==> src/rtl/bus_dma_host_pkg.sv <==
// Shared bus definitions for host-side (initiator) masters on the SoC
// pipelined bus: width constants, the DMA sequencer state type, and a
// struct bundling every host-side output so other masters can reuse it.
package bus_dma_host_pkg;

    localparam int ADDR_W = 32;
    localparam int DATA_W = 32;
    localparam int MASK_W = 4;

    typedef enum logic [2:0] {
        IDLE,
        RD_REQ,
        RD_GAP,
        WR_REQ,
        WR_GAP,
        FINISH
    } dma_state_t;

    typedef struct packed {
        logic [ADDR_W-1:0] address;
        logic [DATA_W-1:0] data_write;
        logic [MASK_W-1:0] write_mask;
        logic              wen;
        logic              ren;
    } host_req_t;

    function automatic logic [ADDR_W-1:0] word_align(input logic [ADDR_W-1:0] addr);
        return addr & ~ADDR_W'(3);
    endfunction

    function automatic host_req_t read_beat(input logic [ADDR_W-1:0] addr);
        host_req_t r;
        r         = '0;
        r.address = addr;
        r.ren     = 1'b1;
        return r;
    endfunction

    function automatic host_req_t write_beat(input logic [ADDR_W-1:0] addr,
                                             input logic [DATA_W-1:0] data);
        host_req_t r;
        r            = '0;
        r.address    = addr;
        r.data_write = data;
        r.write_mask = '1;
        r.wen        = 1'b1;
        return r;
    endfunction

endpackage

==> src/rtl/bus_dma_host_beat_timer.sv <==
// bus_beat_timer: per-beat wait counter for a bus request.
//   clk, rst_n : clock, asynchronous active-low reset
//   clear      : zero the count (held while no request is outstanding)
//   enable     : a request is outstanding this cycle
//   expired    : this is the last cycle the request may wait; if ready does
//                not arrive now, the request has been up TIMEOUT_CYCLES cycles
module bus_beat_timer
    import bus_dma_host_pkg::*;
#(
    parameter int TIMEOUT_CYCLES = 255
) (
    input  logic clk,
    input  logic rst_n,
    input  logic clear,
    input  logic enable,
    output logic expired
);

    localparam int CNT_W = (TIMEOUT_CYCLES > 1) ? $clog2(TIMEOUT_CYCLES) : 1;
    localparam logic [CNT_W-1:0] LAST = CNT_W'(TIMEOUT_CYCLES - 1);

    logic [CNT_W-1:0] count;

    // count == k during the (k+1)-th cycle of the request
    assign expired = enable && (count == LAST);

    always_ff @(posedge clk or negedge rst_n) begin
        if (!rst_n) begin
            count <= '0;
        end else if (clear) begin
            count <= '0;
        end else if (enable && !expired) begin
            count <= count + CNT_W'(1);
        end
    end

endmodule

==> src/rtl/bus_dma_host.sv <==
// bus_dma_host: word-granular copy/fill engine acting as a bus initiator.
//   start/mode/src_addr/dst_addr/len_words/fill_value : command, latched on
//       an accepted start (IDLE only); address bits [1:0] are dropped
//   abort      : finish at the next write-beat boundary
//   busy/done/error/words_done : status; error is sticky until next start
//   host_*     : host-side bus request, held until host_ready, then one
//                idle cycle before the next request
module bus_dma_host
    import bus_dma_host_pkg::*;
#(
    parameter int TIMEOUT_CYCLES = 255,
    parameter int LEN_W          = 16
) (
    input  logic              clk,
    input  logic              rst_n,
    input  logic              start,
    input  logic              mode,
    input  logic [ADDR_W-1:0] src_addr,
    input  logic [ADDR_W-1:0] dst_addr,
    input  logic [LEN_W-1:0]  len_words,
    input  logic [DATA_W-1:0] fill_value,
    input  logic              abort,
    output logic              busy,
    output logic              done,
    output logic              error,
    output logic [LEN_W-1:0]  words_done,
    output logic [ADDR_W-1:0] host_address,
    output logic [DATA_W-1:0] host_data_write,
    output logic [MASK_W-1:0] host_write_mask,
    output logic              host_wen,
    output logic              host_ren,
    input  logic [DATA_W-1:0] host_data_read,
    input  logic              host_ready
);

    dma_state_t        state;
    host_req_t         host;
    logic [ADDR_W-1:0] src_ptr;
    logic [ADDR_W-1:0] dst_ptr;
    logic [DATA_W-1:0] fill_q;
    logic [DATA_W-1:0] rdata_q;
    logic [LEN_W-1:0]  remaining;
    logic              fill_mode;
    logic              abort_seen;
    logic              req_active;
    logic              beat_expired;

    assign host_address    = host.address;
    assign host_data_write = host.data_write;
    assign host_write_mask = host.write_mask;
    assign host_wen        = host.wen;
    assign host_ren        = host.ren;

    // Requests are only ever raised from an idle/gap cycle, so holding the
    // timer clear whenever no request is up restarts it on every beat.
    assign req_active = host.ren | host.wen;

    bus_beat_timer #(.TIMEOUT_CYCLES(TIMEOUT_CYCLES)) u_timer (
        .clk    (clk),
        .rst_n  (rst_n),
        .clear  (!req_active),
        .enable (req_active),
        .expired(beat_expired)
    );

    always_ff @(posedge clk or negedge rst_n) begin
        if (!rst_n) begin
            state      <= IDLE;
            host       <= '0;
            busy       <= 1'b0;
            done       <= 1'b0;
            error      <= 1'b0;
            words_done <= '0;
            src_ptr    <= '0;
            dst_ptr    <= '0;
            fill_q     <= '0;
            rdata_q    <= '0;
            remaining  <= '0;
            fill_mode  <= 1'b0;
            abort_seen <= 1'b0;
        end else begin
            done <= 1'b0;
            if (state != IDLE && abort) abort_seen <= 1'b1;

            case (state)
                IDLE: begin
                    if (start) begin
                        busy       <= 1'b1;
                        error      <= 1'b0;
                        words_done <= '0;
                        abort_seen <= 1'b0;
                        src_ptr    <= word_align(src_addr);
                        dst_ptr    <= word_align(dst_addr);
                        fill_q     <= fill_value;
                        fill_mode  <= mode;
                        remaining  <= len_words;
                        if (len_words == '0) begin
                            state <= FINISH;
                        end else if (mode) begin
                            host  <= write_beat(word_align(dst_addr), fill_value);
                            state <= WR_REQ;
                        end else begin
                            host  <= read_beat(word_align(src_addr));
                            state <= RD_REQ;
                        end
                    end
                end

                RD_REQ: begin
                    if (host_ready) begin
                        rdata_q <= host_data_read;
                        host    <= '0;
                        state   <= RD_GAP;
                    end else if (beat_expired) begin
                        host  <= '0;
                        error <= 1'b1;
                        state <= FINISH;
                    end
                end

                RD_GAP: begin
                    host  <= write_beat(dst_ptr, rdata_q);
                    state <= WR_REQ;
                end

                WR_REQ: begin
                    if (host_ready) begin
                        host       <= '0;
                        words_done <= words_done + LEN_W'(1);
                        remaining  <= remaining - LEN_W'(1);
                        src_ptr    <= src_ptr + ADDR_W'(4);
                        dst_ptr    <= dst_ptr + ADDR_W'(4);
                        state      <= WR_GAP;
                    end else if (beat_expired) begin
                        host  <= '0;
                        error <= 1'b1;
                        state <= FINISH;
                    end
                end

                WR_GAP: begin
                    // abort arriving in this very cycle also stops here
                    if (remaining == '0 || abort_seen || abort) begin
                        state <= FINISH;
                    end else if (fill_mode) begin
                        host  <= write_beat(dst_ptr, fill_q);
                        state <= WR_REQ;
                    end else begin
                        host  <= read_beat(src_ptr);
                        state <= RD_REQ;
                    end
                end

                FINISH: begin
                    // busy falls in the same cycle done is shown, so a start
                    // seen alongside done is never dropped as "while busy"
                    done  <= 1'b1;
                    busy  <= 1'b0;
                    state <= IDLE;
                end

                default: state <= IDLE;
            endcase
        end
    end

endmodule
==> config.mk <==
export PLATFORM = ihp-sg13g2
export DESIGN_NAME = bus_dma_host
export DESIGN_NICKNAME = d
export VERILOG_FILES = /design/src/rtl/bus_dma_host_pkg.sv /design/src/rtl/bus_dma_host_beat_timer.sv /design/src/rtl/bus_dma_host.sv
export SDC_FILE = /design/constraint.sdc
export NUM_CORES = 1
export LEC_CHECK = 0
export BUFFER_PORTS_ARGS = -buffer_cell sg13g2_buf_2
export CORE_AREA = 18 18 263 266
export DETAILED_ROUTE_END_ITERATION = 10
export DIE_AREA = 0 0 281 284
export HOLD_SLACK_MARGIN = 0.05
export SLEW_MARGIN = 15
export SYNTH_ARGS = -nofsm -noshare
export SYNTH_HDL_FRONTEND = slang
export SYNTH_SLANG_ARGS = --single-unit
==> constraint.sdc <==
create_clock -name clk -period 2 [get_ports clk]
set_input_delay 0.4 -clock clk [delete_from_list [all_inputs] [get_ports clk]]
set_output_delay 0.4 -clock clk [all_outputs]
set_load 0.05 [all_outputs]
# == Word level (Yosys, flattened, before mapping) ==
# Cells that the tools add are included.
# totals
regBits,246
inputBits,150
out_inout_bits,89
word_cells,100
# op_classes
addsub,5
eq_ne,14
n_mux,41
n_bitwise,1
reduce_logical,21
# ops
op,count
two-way mux 70 bit,7
one-hot mux 70 bit (4 select lines),1
two-way mux 32 bit,4
one-hot mux 32 bit (2 select lines),2
adder 32 x 3 -> 32 bit (second input constant),2
two-way mux 16 bit,4
one-hot mux 16 bit (2 select lines),2
zero test 16 bit,2
two-way mux 3 bit,6
adder 16 x 1 -> 16 bit (second input constant),1
two-way mux 8 bit,2
subtractor 16 x 1 -> 16 bit (second input constant),1
one-hot mux 3 bit (5 select lines),1
inequality test 2 bit (second input constant),5
adder 8 x 1 -> 8 bit (second input constant),1
== test 8 bit (second input constant),1
two-way mux 1 bit,8
== test 3 x 2 -> 1 bit (second input constant),2
== test 3 bit (second input constant),2
AND reduction 2 bit,3
nonzero test 2 bit,3
AND reduction 5 bit,1
two-way mux 2 bit,2
inequality test 2 x 1 -> 1 bit (second input constant),2
other kinds (13),17

# == Longest topological paths before layout ==
# Gate-level depths: netlist of run 1.
# logic_depth
ltp_word,6
depth_mapped,9
mapped_depth_nobuf,5

# == By module ==
# A second synthesis of run 1 with hierarchy kept.
# unflattened
cells_unflattened,1379
area_unflattened_um2,23762.8
# by_module_without_submodules
module,instances,cells_per_inst,area_per_inst_um2
bus_dma_host,1,1338,23047.9
bus_beat_timer,1,41,714.9

# == Least setup slack after synthesis of run 1 ==
# No wires, ideal clock.
# synth_path
path_kind,flip-flop to flip-flop
from,reg host_write_mask[2] (netlist name)
to,"reg host, in the netlist host_ren"
setup_ps,124
t_arrival_ps,1473
path_slack_ps,404
stages_incl_launch_ff,10
path_buffers,4
period_less_slack_ps,1596
cell_sequence,dfrbpq_1 nor2_1 buf_1 nor4_1 o21ai_1 a221oi_1 buf_4 buf_16 buf_16 mux2_1
# synth_lines
element,line,rtl
"end signal, assigned",bus_dma_host.sv:100,"host <= write_beat(word_align(dst_addr), fill_value);"
"end signal, assigned",bus_dma_host.sv:103,host <= read_beat(word_align(src_addr));
"end signal, assigned",bus_dma_host.sv:122,"host <= write_beat(dst_ptr, rdata_q);"
"end, declared",bus_dma_host.sv:37,host_req_t host;

# == Final worst setup path of run 1 ==
# layout_path
from,reg remaining[4]
to,"reg host, in the netlist host_data_write[0]"
# layout_via
elab_chain_cells,5
# layout_rtl
element,line,rtl
"start, declared",bus_dma_host.sv:42,logic [LEN_W-1:0] remaining;
"start signal, assigned",bus_dma_host.sv:96,remaining <= len_words;
"start signal, assigned",bus_dma_host.sv:130,remaining <= remaining - LEN_W'(1);
zero test 16 bit,bus_dma_host.sv:143,if (remaining == '0 || abort_seen || abort) begin
logical OR 1 bit (2 in a row),bus_dma_host.sv:143,
inequality test 2 bit (no line),n/a,
AND reduction 5 bit (no line),n/a,
"end signal, assigned",bus_dma_host.sv:122,
"end signal, assigned",bus_dma_host.sv:146,"host <= write_beat(dst_ptr, fill_q);"
"end signal, assigned",bus_dma_host.sv:149,host <= read_beat(src_ptr);
# Every way passes these cells.
# A chain may end at the register's enable or synchronous reset.

==> qor.csv, run 1 <==
stage;metric;value;unit
worst_setup_path;CP Launch Point;remaining[4];
route;drt pass-1 iters;5;
cts;clock sinks;237;
timing;worst slew pin tran;0.441;ns
synth;synthesized area per cell;17.4;um2
synth;mux cell area share after synthesis;13.1;%
floorplan;n_taps;0;
route;initial drt markers;621;
power;Pwr per Cell Area;753;mW/mm2
cts;# Post-CTS Setup Buffers;0;
floorplan;die height;284;um
synth;sequential share of the synthesized area;50.2;%
cts;root buffer cell;buf_8;
timing;max-fanout violation count;0;
timing;Hold Violations, Final;0;
cts;CTS Hold Bufs;0;
synth;post-synthesis xor/xnor area fraction;0.878;%
layout;ANT cells;0;
layout;fin nets;1808;
floorplan;FP Rows;65;
synth;Mapped Nets;1483;
global_routing;largest net degree at the start of global routing;9;
worst_setup_path;Required @ worst endpoint;2.17;ns
worst_setup_path;Reg2Reg Launch Point;remaining[4];
layout;final instance area;0.0272;mm2
timing;Tcrit/Tclk final;86.7;%
route;DRC violations left;0;
layout;synthesis-to-layout area growth;17.3;%
floorplan;I/O pin count;239;
worst_setup_path;CP cell instances;nor4_1 -> nand3_1 -> o21ai_1 -> a221oi_1 -> buf_2 -> buf_1 -> mux2_1;
floorplan;initial core utilization;38.6;%
synth;Seq cells post-synth;237;
synth;main combinational cell family by area after synthesis;simple AND/OR/NAND/NOR gates;
global_routing;vias in the first global route;11477;
cts;H-tree lvl count;3;
timing;relative slew slack;82.4;%
place;placed cell areas;0.0255;mm2
route;Via Count;11200;
floorplan;Core ar.;0.0600;mm2
worst_setup_path;FF-to-FF End;host_data_write[0];
outcome;status;completed;
place;GPL Wtd Cong;0.564;
worst_setup_path;endpoint type of the worst setup path;flop;
worst_setup_path;worst reg-to-reg path cell count;7;
global_routing;Overall Global Routing Usage;9.01;%
place;dpl ws;0.182;ns
synth;Synth Flop Type;dfrbpq_1;
timing;Final min period;1.73;ns
worst_setup_path;CP startpoint kind;flop;
place;count of input and output buffers;234;
worst_setup_path;CP max FO;8;
global_routing;initial antenna violation count;0;
timing;post-route setup TNS;0;ns
power;maximum vdd drop;44500;uV
place;Detailed Place HPWL;44500;um
layout;share of layout cells above drive strength 1;18.4;%
synth;Yosys top cell area share;50.2;%
worst_hold_path;Min-Delay Endpoint;host_address[1];
floorplan;die width;281;um
route;number of nets with antenna violations after routing;0;
cts;number of buffers created by CTS;39;
timing;skew final;0.0103;ns
route;Vias/cell;6.75;
worst_hold_path;Hold Path Class;reg -> reg;
cts;CTS-repair resized insts;0;
worst_setup_path;Worst R2R Setup Slack;0.27;ns
synth;Synth area leaders;dfrbpq_1, mux2_1, a22oi_1;
worst_setup_path;CP arrival;1.91;ns
job;Max-Cap Viols;0;
floorplan;area of the die;0.0798;mm2
global_routing;remaining global-route overflow;0;
timing;max frequency;0.577;GHz
worst_setup_path;Crit-path slowest cell;nor4_1;
cts;worst skew pair latency;0.30;ns
timing;worst-case hold slack;0.285;ns
timing;RSZ-0062 raised after global routing;false;
synth;Yosys top cell by area;dfrbpq_1;
synth;Synth cell types;32;
global_routing;first-pass GRT wire length;83800;um
cts;Clock Tree Buf Depth;3;
worst_setup_path;Critical Path Max Stage Delay;0.26;ns
synth;Cell Area, Synth;0.0231;mm2
cts;Clock transition at path regs;0.03;ns
worst_hold_path;Hold Crit Depth;1;
synth;synth warn;1;
timing;max-slew violation count;0;
route;Post-Route WL;55900;um
route;Avg WL per Cell;33.7;um
synth;Syn Inst Count;1333;
synth;post-synthesis compound-gate area fraction;11.5;%
timing;# setup viols final;0;
cts;CTS tree;built;
power;Leak Pwr;2230;nW
worst_setup_path;Crit Path Class;reg -> reg;
power;overall power;20.5;mW
synth;simple-gate share of the synthesized area;17.9;%
worst_hold_path;worst hold path startpoint;host_address[1];
timing;Setup WS post-layout;0.266;ns
-- state kept, by name (all words and copies together) (netlist names) --
signal and count:
error 1, fill_q 32, src_ptr 30, busy 1
remaining 16, host_address 31, state 3, dst_ptr 30
u_timer.count 8, host_ren 1, host_data_write 32, rdata_q 32
words_done 16, abort_seen 1, host_write_mask 1, done 1
fill_mode 1
-- report_power, final --
| group | switching [mW] | total, mW | internal, mW |
|---|---|---|---|
| sequential | 0.959 | 9.99 | 9.03 |
| combinational | 3.64 | 6.32 | 2.68 |
| clock | 1.46 | 4.15 | 2.69 |
| total | 6.06 | 20.5 | 14.4 |
-- layer usage --
layer,vias up,wire (um),global-route usage (%)
Metal5,-,36,0
Metal2,5308,26300,20.6
Metal1,5577,-,-
Metal4,4,1930,0.0868
Metal3,311,27600,15.8
-- worst max-delay path by stage --
stage / to / slack [ns] / depth (start not counted)
5_1_grt: host_data_write[0] / 0.10 / 7
4_1_cts: host_data_write[0] / 0.25 / 7
3_3_place_gp: host_data_write[1] / 0.19 / 7
3_5_place_dp: host_data_write[16] / 0.18 / 7
6_report: host_data_write[0] / 0.27 / 7
2_1_floorplan: host_ren / 0.40 / 9
-- critical path, delay by kind of cell, from the launching register on --
kind	cells	cell delay, ns
muxes	1	0.17
buffers and inverters	2	0.43
AOI/OAI and AO/OA	2	0.40
and+or+nand+nor	2	0.41
DFF	1	0.20
-- cell families (layout without fill, tap and decap cells) --
kind of cell / Yosys count / after routing
XOR/XNOR: 14 / 14
multiplexers: 167 / 167
AND/OR/NAND/NOR: 470 / 470
flip-flops: 237 / 237
AO/OA/AOI/OAI: 264 / 264
buffers and inverters: 181 / 507
-- synth_stat cells, types with 6 or more instances --
| cell | number |
|---|---|
| dfrbpq_1 | 237 |
| mux2_1 | 167 |
| nand2_1 | 153 |
| a22oi_1 | 115 |
| buf_1 | 110 |
| o21ai_1 | 104 |
| nor2_1 | 75 |
| nand3_1 | 73 |
| inv_1 | 54 |
| a21oi_1 | 32 |
| nor3_1 | 28 |
| nand4_1 | 26 |
| and2_1 | 25 |
| nor4_1 | 25 |
| nand3b_1 | 15 |
| nand2b_1 | 10 |
| or3_1 | 10 |
| xnor2_1 | 10 |
| a21o_1 | 9 |
| and3_1 | 7 |
| and4_1 | 7 |
| buf_2 | 7 |
| nor2b_1 | 7 |
| buf_16 | 6 |
-- cells in the final DEF (no fill, tap or decap) --
cell type / netlist / final
buf_1: 110 / 152
and3_1: 7 / 7
buf_2: 7 / 250
mux2_1: 167 / 167
nor2_1: 75 / 75
buf_16: 6 / 32
nor2b_1: 7 / 7
a22oi_1: 115 / 115
xnor2_1: 10 / 10
nor4_2: 3 / 3
dfrbpq_1: 237 / 237
nor3_2: 1 / 1
nand4_1: 26 / 26
o21ai_1: 104 / 104
xor2_1: 4 / 4
or3_1: 10 / 10
a21oi_1: 32 / 32
or4_1: 2 / 2
nand3b_1: 15 / 15
nand3_1: 73 / 73
inv_1: 54 / 54
a21o_1: 9 / 9
nand2_1: 153 / 153
nor3_1: 28 / 28
or2_1: 3 / 3
and4_1: 7 / 7
nor4_1: 25 / 25
a221oi_1: 4 / 4
buf_4: 3 / 6
buf_8: 1 / 13
and2_1: 25 / 25
nand2b_1: 10 / 10
-- final cells by class --
class / instances / area, um2
repair buffers: 411 / 3530
flip-flops and latches: 237 / 11600
clock buffers: 42 / 1690
fillers: 3512 / 32900
multi-input cells: 915 / 10000
inverters: 54 / 294
-- stage by stage --
step                utilization [%]  std cells
detailed placement             42.4       1617
global placement               42.4       1617
finish                         45.3       1659
CTS                            45.3       1659
global route                   45.3       1659
floorplan                         -       1333
No activity file was read; power rests on OpenSTA's default activity.
==> run 2, diff against run 1 <==
- ABC_AREA: default -> 1
- CORE_AREA: 18 18 263 266 -> 18 18 253 256
- DIE_AREA: 0 0 281 284 -> 0 0 271 274
==> qor.csv, run 2 <==
stage;metric;value;unit
worst_setup_path;CP startpoint kind;flop;
synth;Yosys top cell area share;54.4;%
synth;Synth cell types;30;
floorplan;die width;271;um
layout;fin util;51.3;%
route;Avg WL per Cell;29.6;um
timing;max frequency;0.420;GHz
worst_setup_path;worst setup path end;host_data_write[1];
timing;relative slew slack;79.5;%
floorplan;FP Rows;62;
floorplan;die height;274;um
layout;Layout Cells excl Fill;1835;
synth;Mapped Nets;1419;
cts;number of buffers created by CTS;39;
power;overall power;21.3;mW
floorplan;initial core utilization;38.8;%
cts;CTS tree;built;
synth;Synth area leaders;dfrbpq_1, a22oi_1, mux2_1;
cts;H-tree lvl count;3;
worst_setup_path;worst reg-to-reg path cell count;25;
timing;# setup viols final;87;
cts;Clock Tree Buf Depth;3;
worst_setup_path;Crit Path Class;reg -> reg;
synth;Syn Inst Count;1269;
route;Via Count;11137;
timing;skew final;0.0111;ns
power;Leak Pwr;1870;nW
route;number of nets with antenna violations after routing;0;
layout;fin nets;1984;
power;maximum vdd drop;10700;uV
synth;count leader, synth;dfrbpq_1;
synth;Post-synth top cells;dfrbpq_1, a22oi_1, nand2_1;
global_routing;largest net degree at the start of global routing;9;
worst_setup_path;CP top delay family;simple AND/OR/NAND/NOR gates;
layout;share of layout cells above drive strength 1;24.1;%
route;initial drt markers;598;
global_routing;initial antenna violation count;0;
place;count of input and output buffers;234;
worst_setup_path;Worst R2R Setup Slack;-0.38;ns
floorplan;I/O pin count;239;
layout;most frequent cells in the layout;buf_1, buf_2, dfrbpq_1;
worst_setup_path;Critical Path Max Stage Delay;0.19;ns
synth;Yosys top cell by area;dfrbpq_1;
timing;Setup WS post-layout;-0.380;ns
layout;most common cell after layout, fill and taps aside;buf_1;
worst_setup_path;Crit path top cell by count;nor2_2;
worst_setup_path;Reg2Reg Launch Point;remaining[1];
synth;Cell Area, Synth;0.0213;mm2
global_routing;first-pass GRT wire length;82200;um
layout;synthesis-to-layout area growth;32.3;%
place;Detailed Place HPWL;40700;um
job;Max-Cap Viols;0;
synth;Synth Flop Type;dfrbpq_1;
worst_setup_path;FF-to-FF End;host_data_write[1];
place;Placed Cells;1653;
worst_setup_path;Required @ worst endpoint;2.17;ns
outcome;status;complete, but fails checks;
outcome;failing checks;negative setup slack;
global_routing;remaining global-route overflow;0;
synth;synthesized area per cell;16.8;um2
synth;sequential share of the synthesized area;54.4;%
worst_setup_path;CP max FO;7;
timing;worst slew pin tran;0.515;ns
worst_setup_path;CP arrival;2.55;ns
worst_setup_path;endpoint type of the worst setup path;flop;
global_routing;vias in the first global route;11598;
timing;Hold Violations, Final;0;
cts;Clock transition at path regs;0.03;ns
synth;synth warn;1;
timing;max-slew violation count;0;
timing;worst-case hold slack;0.264;ns
worst_setup_path;total stage count of the critical path;25;
worst_setup_path;Crit-path slowest cell;dfrbpq_2;
global_routing;Overall Global Routing Usage;9.35;%
worst_setup_path;CP Launch Point;remaining[1];
cts;root buffer cell;buf_8;
timing;RSZ-0062 raised after global routing;true;
route;drt pass-1 iters;5;
synth;Seq cells post-synth;237;
timing;Tcrit/Tclk final;119;%
route;Vias/cell;6.07;
floorplan;area of the die;0.0743;mm2
place;GPL Wtd Cong;0.519;
layout;ANT cells;0;
cts;CTS Hold Bufs;0;
worst_hold_path;Hold Path Class;in -> reg;
worst_setup_path;WP buf/inv;7;
route;Post-Route WL;54300;um
cts;worst skew pair latency;0.29;ns
floorplan;n_taps;0;
timing;Final min period;2.38;ns
timing;max-fanout violation count;0;
cts;clock sinks;237;
power;Pwr per Cell Area;756;mW/mm2
floorplan;Core ar.;0.0550;mm2
route;DRC violations left;0;
## run 2: area by class of cell
type / instances / area [um2]
clock buffer: 42 / 1690
multi-input combinational: 828 / 8670
fill: 3086 / 26800
sequential: 237 / 11600
inverter: 118 / 660
timing repair buffer: 610 / 5600
## run 2: how the worst min path moves through the flow
stage / from / end / slack, ns / cells past startpoint
2_1_floorplan: state[0] / state[0] / 0.26 / 1
3_3_place_gp: u_timer.count[3] / u_timer.count[3] / 0.28 / 2
5_1_grt: host_ready / state[0] / 0.23 / 2
3_5_place_dp: u_timer.count[3] / u_timer.count[3] / 0.28 / 2
6_report: host_ready / state[0] / 0.26 / 2
4_1_cts: host_ready / state[0] / 0.24 / 2
## run 2: logic make-up after synthesis
family          count (synthesis)  synth area share [%]
simple gates                  376                  14.8
compound gates                340                  15.7
flops                         237                  54.4
buf+inv                       204                  6.26
mux                            72                  6.12
xor+xnor                       40                  2.72
## run 2: stage by stage
stage          setup TNS, ns  cell area [um2]  setup slack, ns
6_report              -26.72            28200           -0.380
5_1_grt               -42.39            28200           -0.554
4_1_cts               -13.67            28100           -0.223
3_5_place_dp          -12.54            24900           -0.226
3_3_place_gp          -11.86            24900           -0.214
2_1_floorplan          -7.20            21800           -0.241
## run 2: repair_timing
action,CTS,global route
gates resized for setup,48,46
setup buffers,153,74
pin swaps,13,33
setup endpoints to repair,81,130
## run 2: per-layer routing
metal	share of wire, %	wire [um]	track usage [%]	vias up
Metal1	-	-	-	5708
Metal2	53	29000	23.4	5102
Metal3	43	23100	14.5	327
Metal4	4.1	2230	0.284	0
Metal5	0	0	0	-
## run 2: where the power goes
part | total (mW) | internal [mW] | switching, mW
clock network | 4.12 | 2.69 | 1.43
registers | 9.65 | 8.90 | 0.748
logic | 7.58 | 3.42 | 4.16
==> run 3, diff against run 2 <==
- CTS_CLUSTER_DIAMETER: default -> 200
- SETUP_SLACK_MARGIN: default -> 0.3
==> qor.csv, run 3 (synthesis gave the netlist of run 2 again) <==
stage;metric;value;unit
outcome;status;complete, but fails checks;
outcome;failing checks;negative setup slack;
timing;Tcrit/Tclk final;129;%
route;number of nets with antenna violations after routing;0;
cts;number of buffers created by CTS;39;
place;dpl ws;-0.197;ns
timing;max frequency;0.389;GHz
place;placed cell areas;0.0250;mm2
timing;# setup viols final;100;
layout;most common cell after layout, fill and taps aside;buf_1;
global_routing;vias in the first global route;11649;
layout;fin nets;2074;
power;sw frac;29.7;%
worst_setup_path;CP startpoint kind;flop;
power;Clk pwr share;18.5;%
route;Avg WL per Cell;29.6;um
power;Cell Int Power;15.7;mW
power;part of the power in registers;43.3;%
worst_setup_path;CP arrival;2.73;ns
cts;CTS tree;built;
place;count of input and output buffers;234;
floorplan;I/O pin count;239;
worst_setup_path;Required @ worst endpoint;2.16;ns
worst_setup_path;Worst R2R Setup Slack;-0.57;ns
global_routing;remaining global-route overflow;0;
global_routing;Overall Global Routing Usage;9.48;%
worst_setup_path;Reg2Reg Launch Point;src_ptr[3];
worst_setup_path;endpoint type of the worst setup path;flop;
floorplan;area of the die;0.0743;mm2
power;switching power;6.62;mW
layout;ANT cells;0;
timing;max-fanout violation count;0;
layout;most frequent cells in the layout;buf_1, buf_2, dfrbpq_1;
layout;synthesis-to-layout area growth;40.1;%
cts;H-tree lvl count;3;
timing;skew final;0.00846;ns
worst_setup_path;WP buf/inv;16;
route;initial drt markers;738;
power;Leak Pwr;1810;nW
cts;Clock Tree Buf Depth;3;
layout;share of layout cells above drive strength 1;28.8;%
worst_setup_path;CP max FO;2;
cts;clock sinks;237;
timing;relative slew slack;78.0;%
worst_setup_path;Crit path top cell by count;buf_1;
timing;RSZ-0062 raised after global routing;true;
worst_hold_path;worst hold path startpoint;host_ready;
timing;worst-case hold slack;0.266;ns
floorplan;n_taps;0;
place;Detailed Place HPWL;40500;um
route;Via Count;11760;
floorplan;die height;274;um
timing;Final min period;2.57;ns
floorplan;FP Rows;62;
worst_setup_path;CP Launch Point;src_ptr[3];
layout;fill count;2962;
power;combinational share of power;38.1;%
worst_setup_path;Crit-path slowest cell;dfrbpq_2;
worst_hold_path;Hold Path Class;in -> reg;
timing;max-slew violation count;0;
worst_setup_path;Crit Path Class;reg -> reg;
floorplan;Core ar.;0.0550;mm2
timing;Hold Violations, Final;0;
place;GPL Wtd Cong;0.510;
floorplan;die width;271;um
route;drt pass-1 iters;5;
layout;fin util;54.4;%
layout;final instance area;0.0299;mm2
cts;worst skew pair latency;0.30;ns
global_routing;initial antenna violation count;0;
timing;worst slew pin tran;0.551;ns
worst_setup_path;Critical Path Max Stage Delay;0.19;ns
floorplan;initial core utilization;38.8;%
power;Pwr per Cell Area;746;mW/mm2
power;maximum vdd drop;12900;uV
route;Post-Route WL;57000;um
cts;Clock transition at path regs;0.03;ns
global_routing;first-pass GRT wire length;83300;um
global_routing;largest net degree at the start of global routing;9;
job;Max-Cap Viols;0;
timing;Setup WS post-layout;-0.572;ns
cts;CTS Hold Bufs;0;
route;Vias/cell;6.11;
route;DRC violations left;0;
cts;root buffer cell;buf_8;
worst_setup_path;CP top delay family;buffers and inverters;
timing;post-route setup TNS;-29.36;ns
-- run 3: cell count changes in the layout (fill, tap and decap cells not counted), moves of 8 or more --
cell / delta
buf_16: +12
buf_1: +15
inv_1: -9
buf_8: +19
nand2_1: -8
buf_2: +39
nand2_2: +8
-- run 3: stage by stage --
step | power (mW) | std cells
global placement | 16.1 | 1656
CTS | 21.3 | 1885
floorplan | 14.3 | 1269
finish | 22.3 | 1925
global route | 23.3 | 1925
detailed placement | 16.2 | 1656
-- run 3: final timing paths --
kind,endpoint,cells after the start
worst max-delay path,src_ptr[15],28
max in group asynchronous,src_ptr[15],4
worst max register to register,src_ptr[15],28
worst min register to register,error,2
min in group asynchronous,remaining[0],1
worst min-delay path,state[0],2
-- run 3: timing repair --
action                                 in CTS  in global routing
setup buffers                             187                 40
setup endpoints to repair                 123                138
pin swaps                                  15                 24
resized for setup                          73                166
endpoints found under the hold margin       0                  0
gates cloned                                0                  0
-- run 3: layout make-up --
| class | count | area (um2) | share of cell area [%] |
|---|---|---|---|
| Timing Repair Buffer | 700 | 7130 | 23.8 |
| Clock buffer | 42 | 1690 | 5.64 |
| Sequential cell | 237 | 11600 | 38.9 |
| Multi-Input combinational cell | 828 | 8770 | 29.3 |
| Inverter | 118 | 688 | 2.30 |
-- run 3: power by group through the flow --
stage | registers (mW) | logic [mW] | clock network [mW]
after floorplan | 10.3 | 4.00 | 0
after global placement | 9.64 | 6.44 | 0
after detailed placement | 9.68 | 6.55 | 0
after CTS | 9.64 | 7.52 | 4.17
after global routing | 9.80 | 9.15 | 4.35
final | 9.67 | 8.50 | 4.13
-- run 3: layer usage --
layer | up-vias | wire length (um) | track usage (%)
Metal2 | 5417 | 30200 | 23.7
Metal5 | - | 67 | 0
Metal1 | 5889 | - | -
Metal4 | 6 | 3040 | 0.574
Metal3 | 448 | 23700 | 14.5
-- run 3: worst register-to-register path, delay by kind of cell, from the launching register on --
family | cells | stage delay (ns)
AOI/OAI and AO/OA | 1 | 0.09
and+or+nand+nor | 11 | 0.99
buffers and inverters | 16 | 1.19
DFF | 1 | 0.19
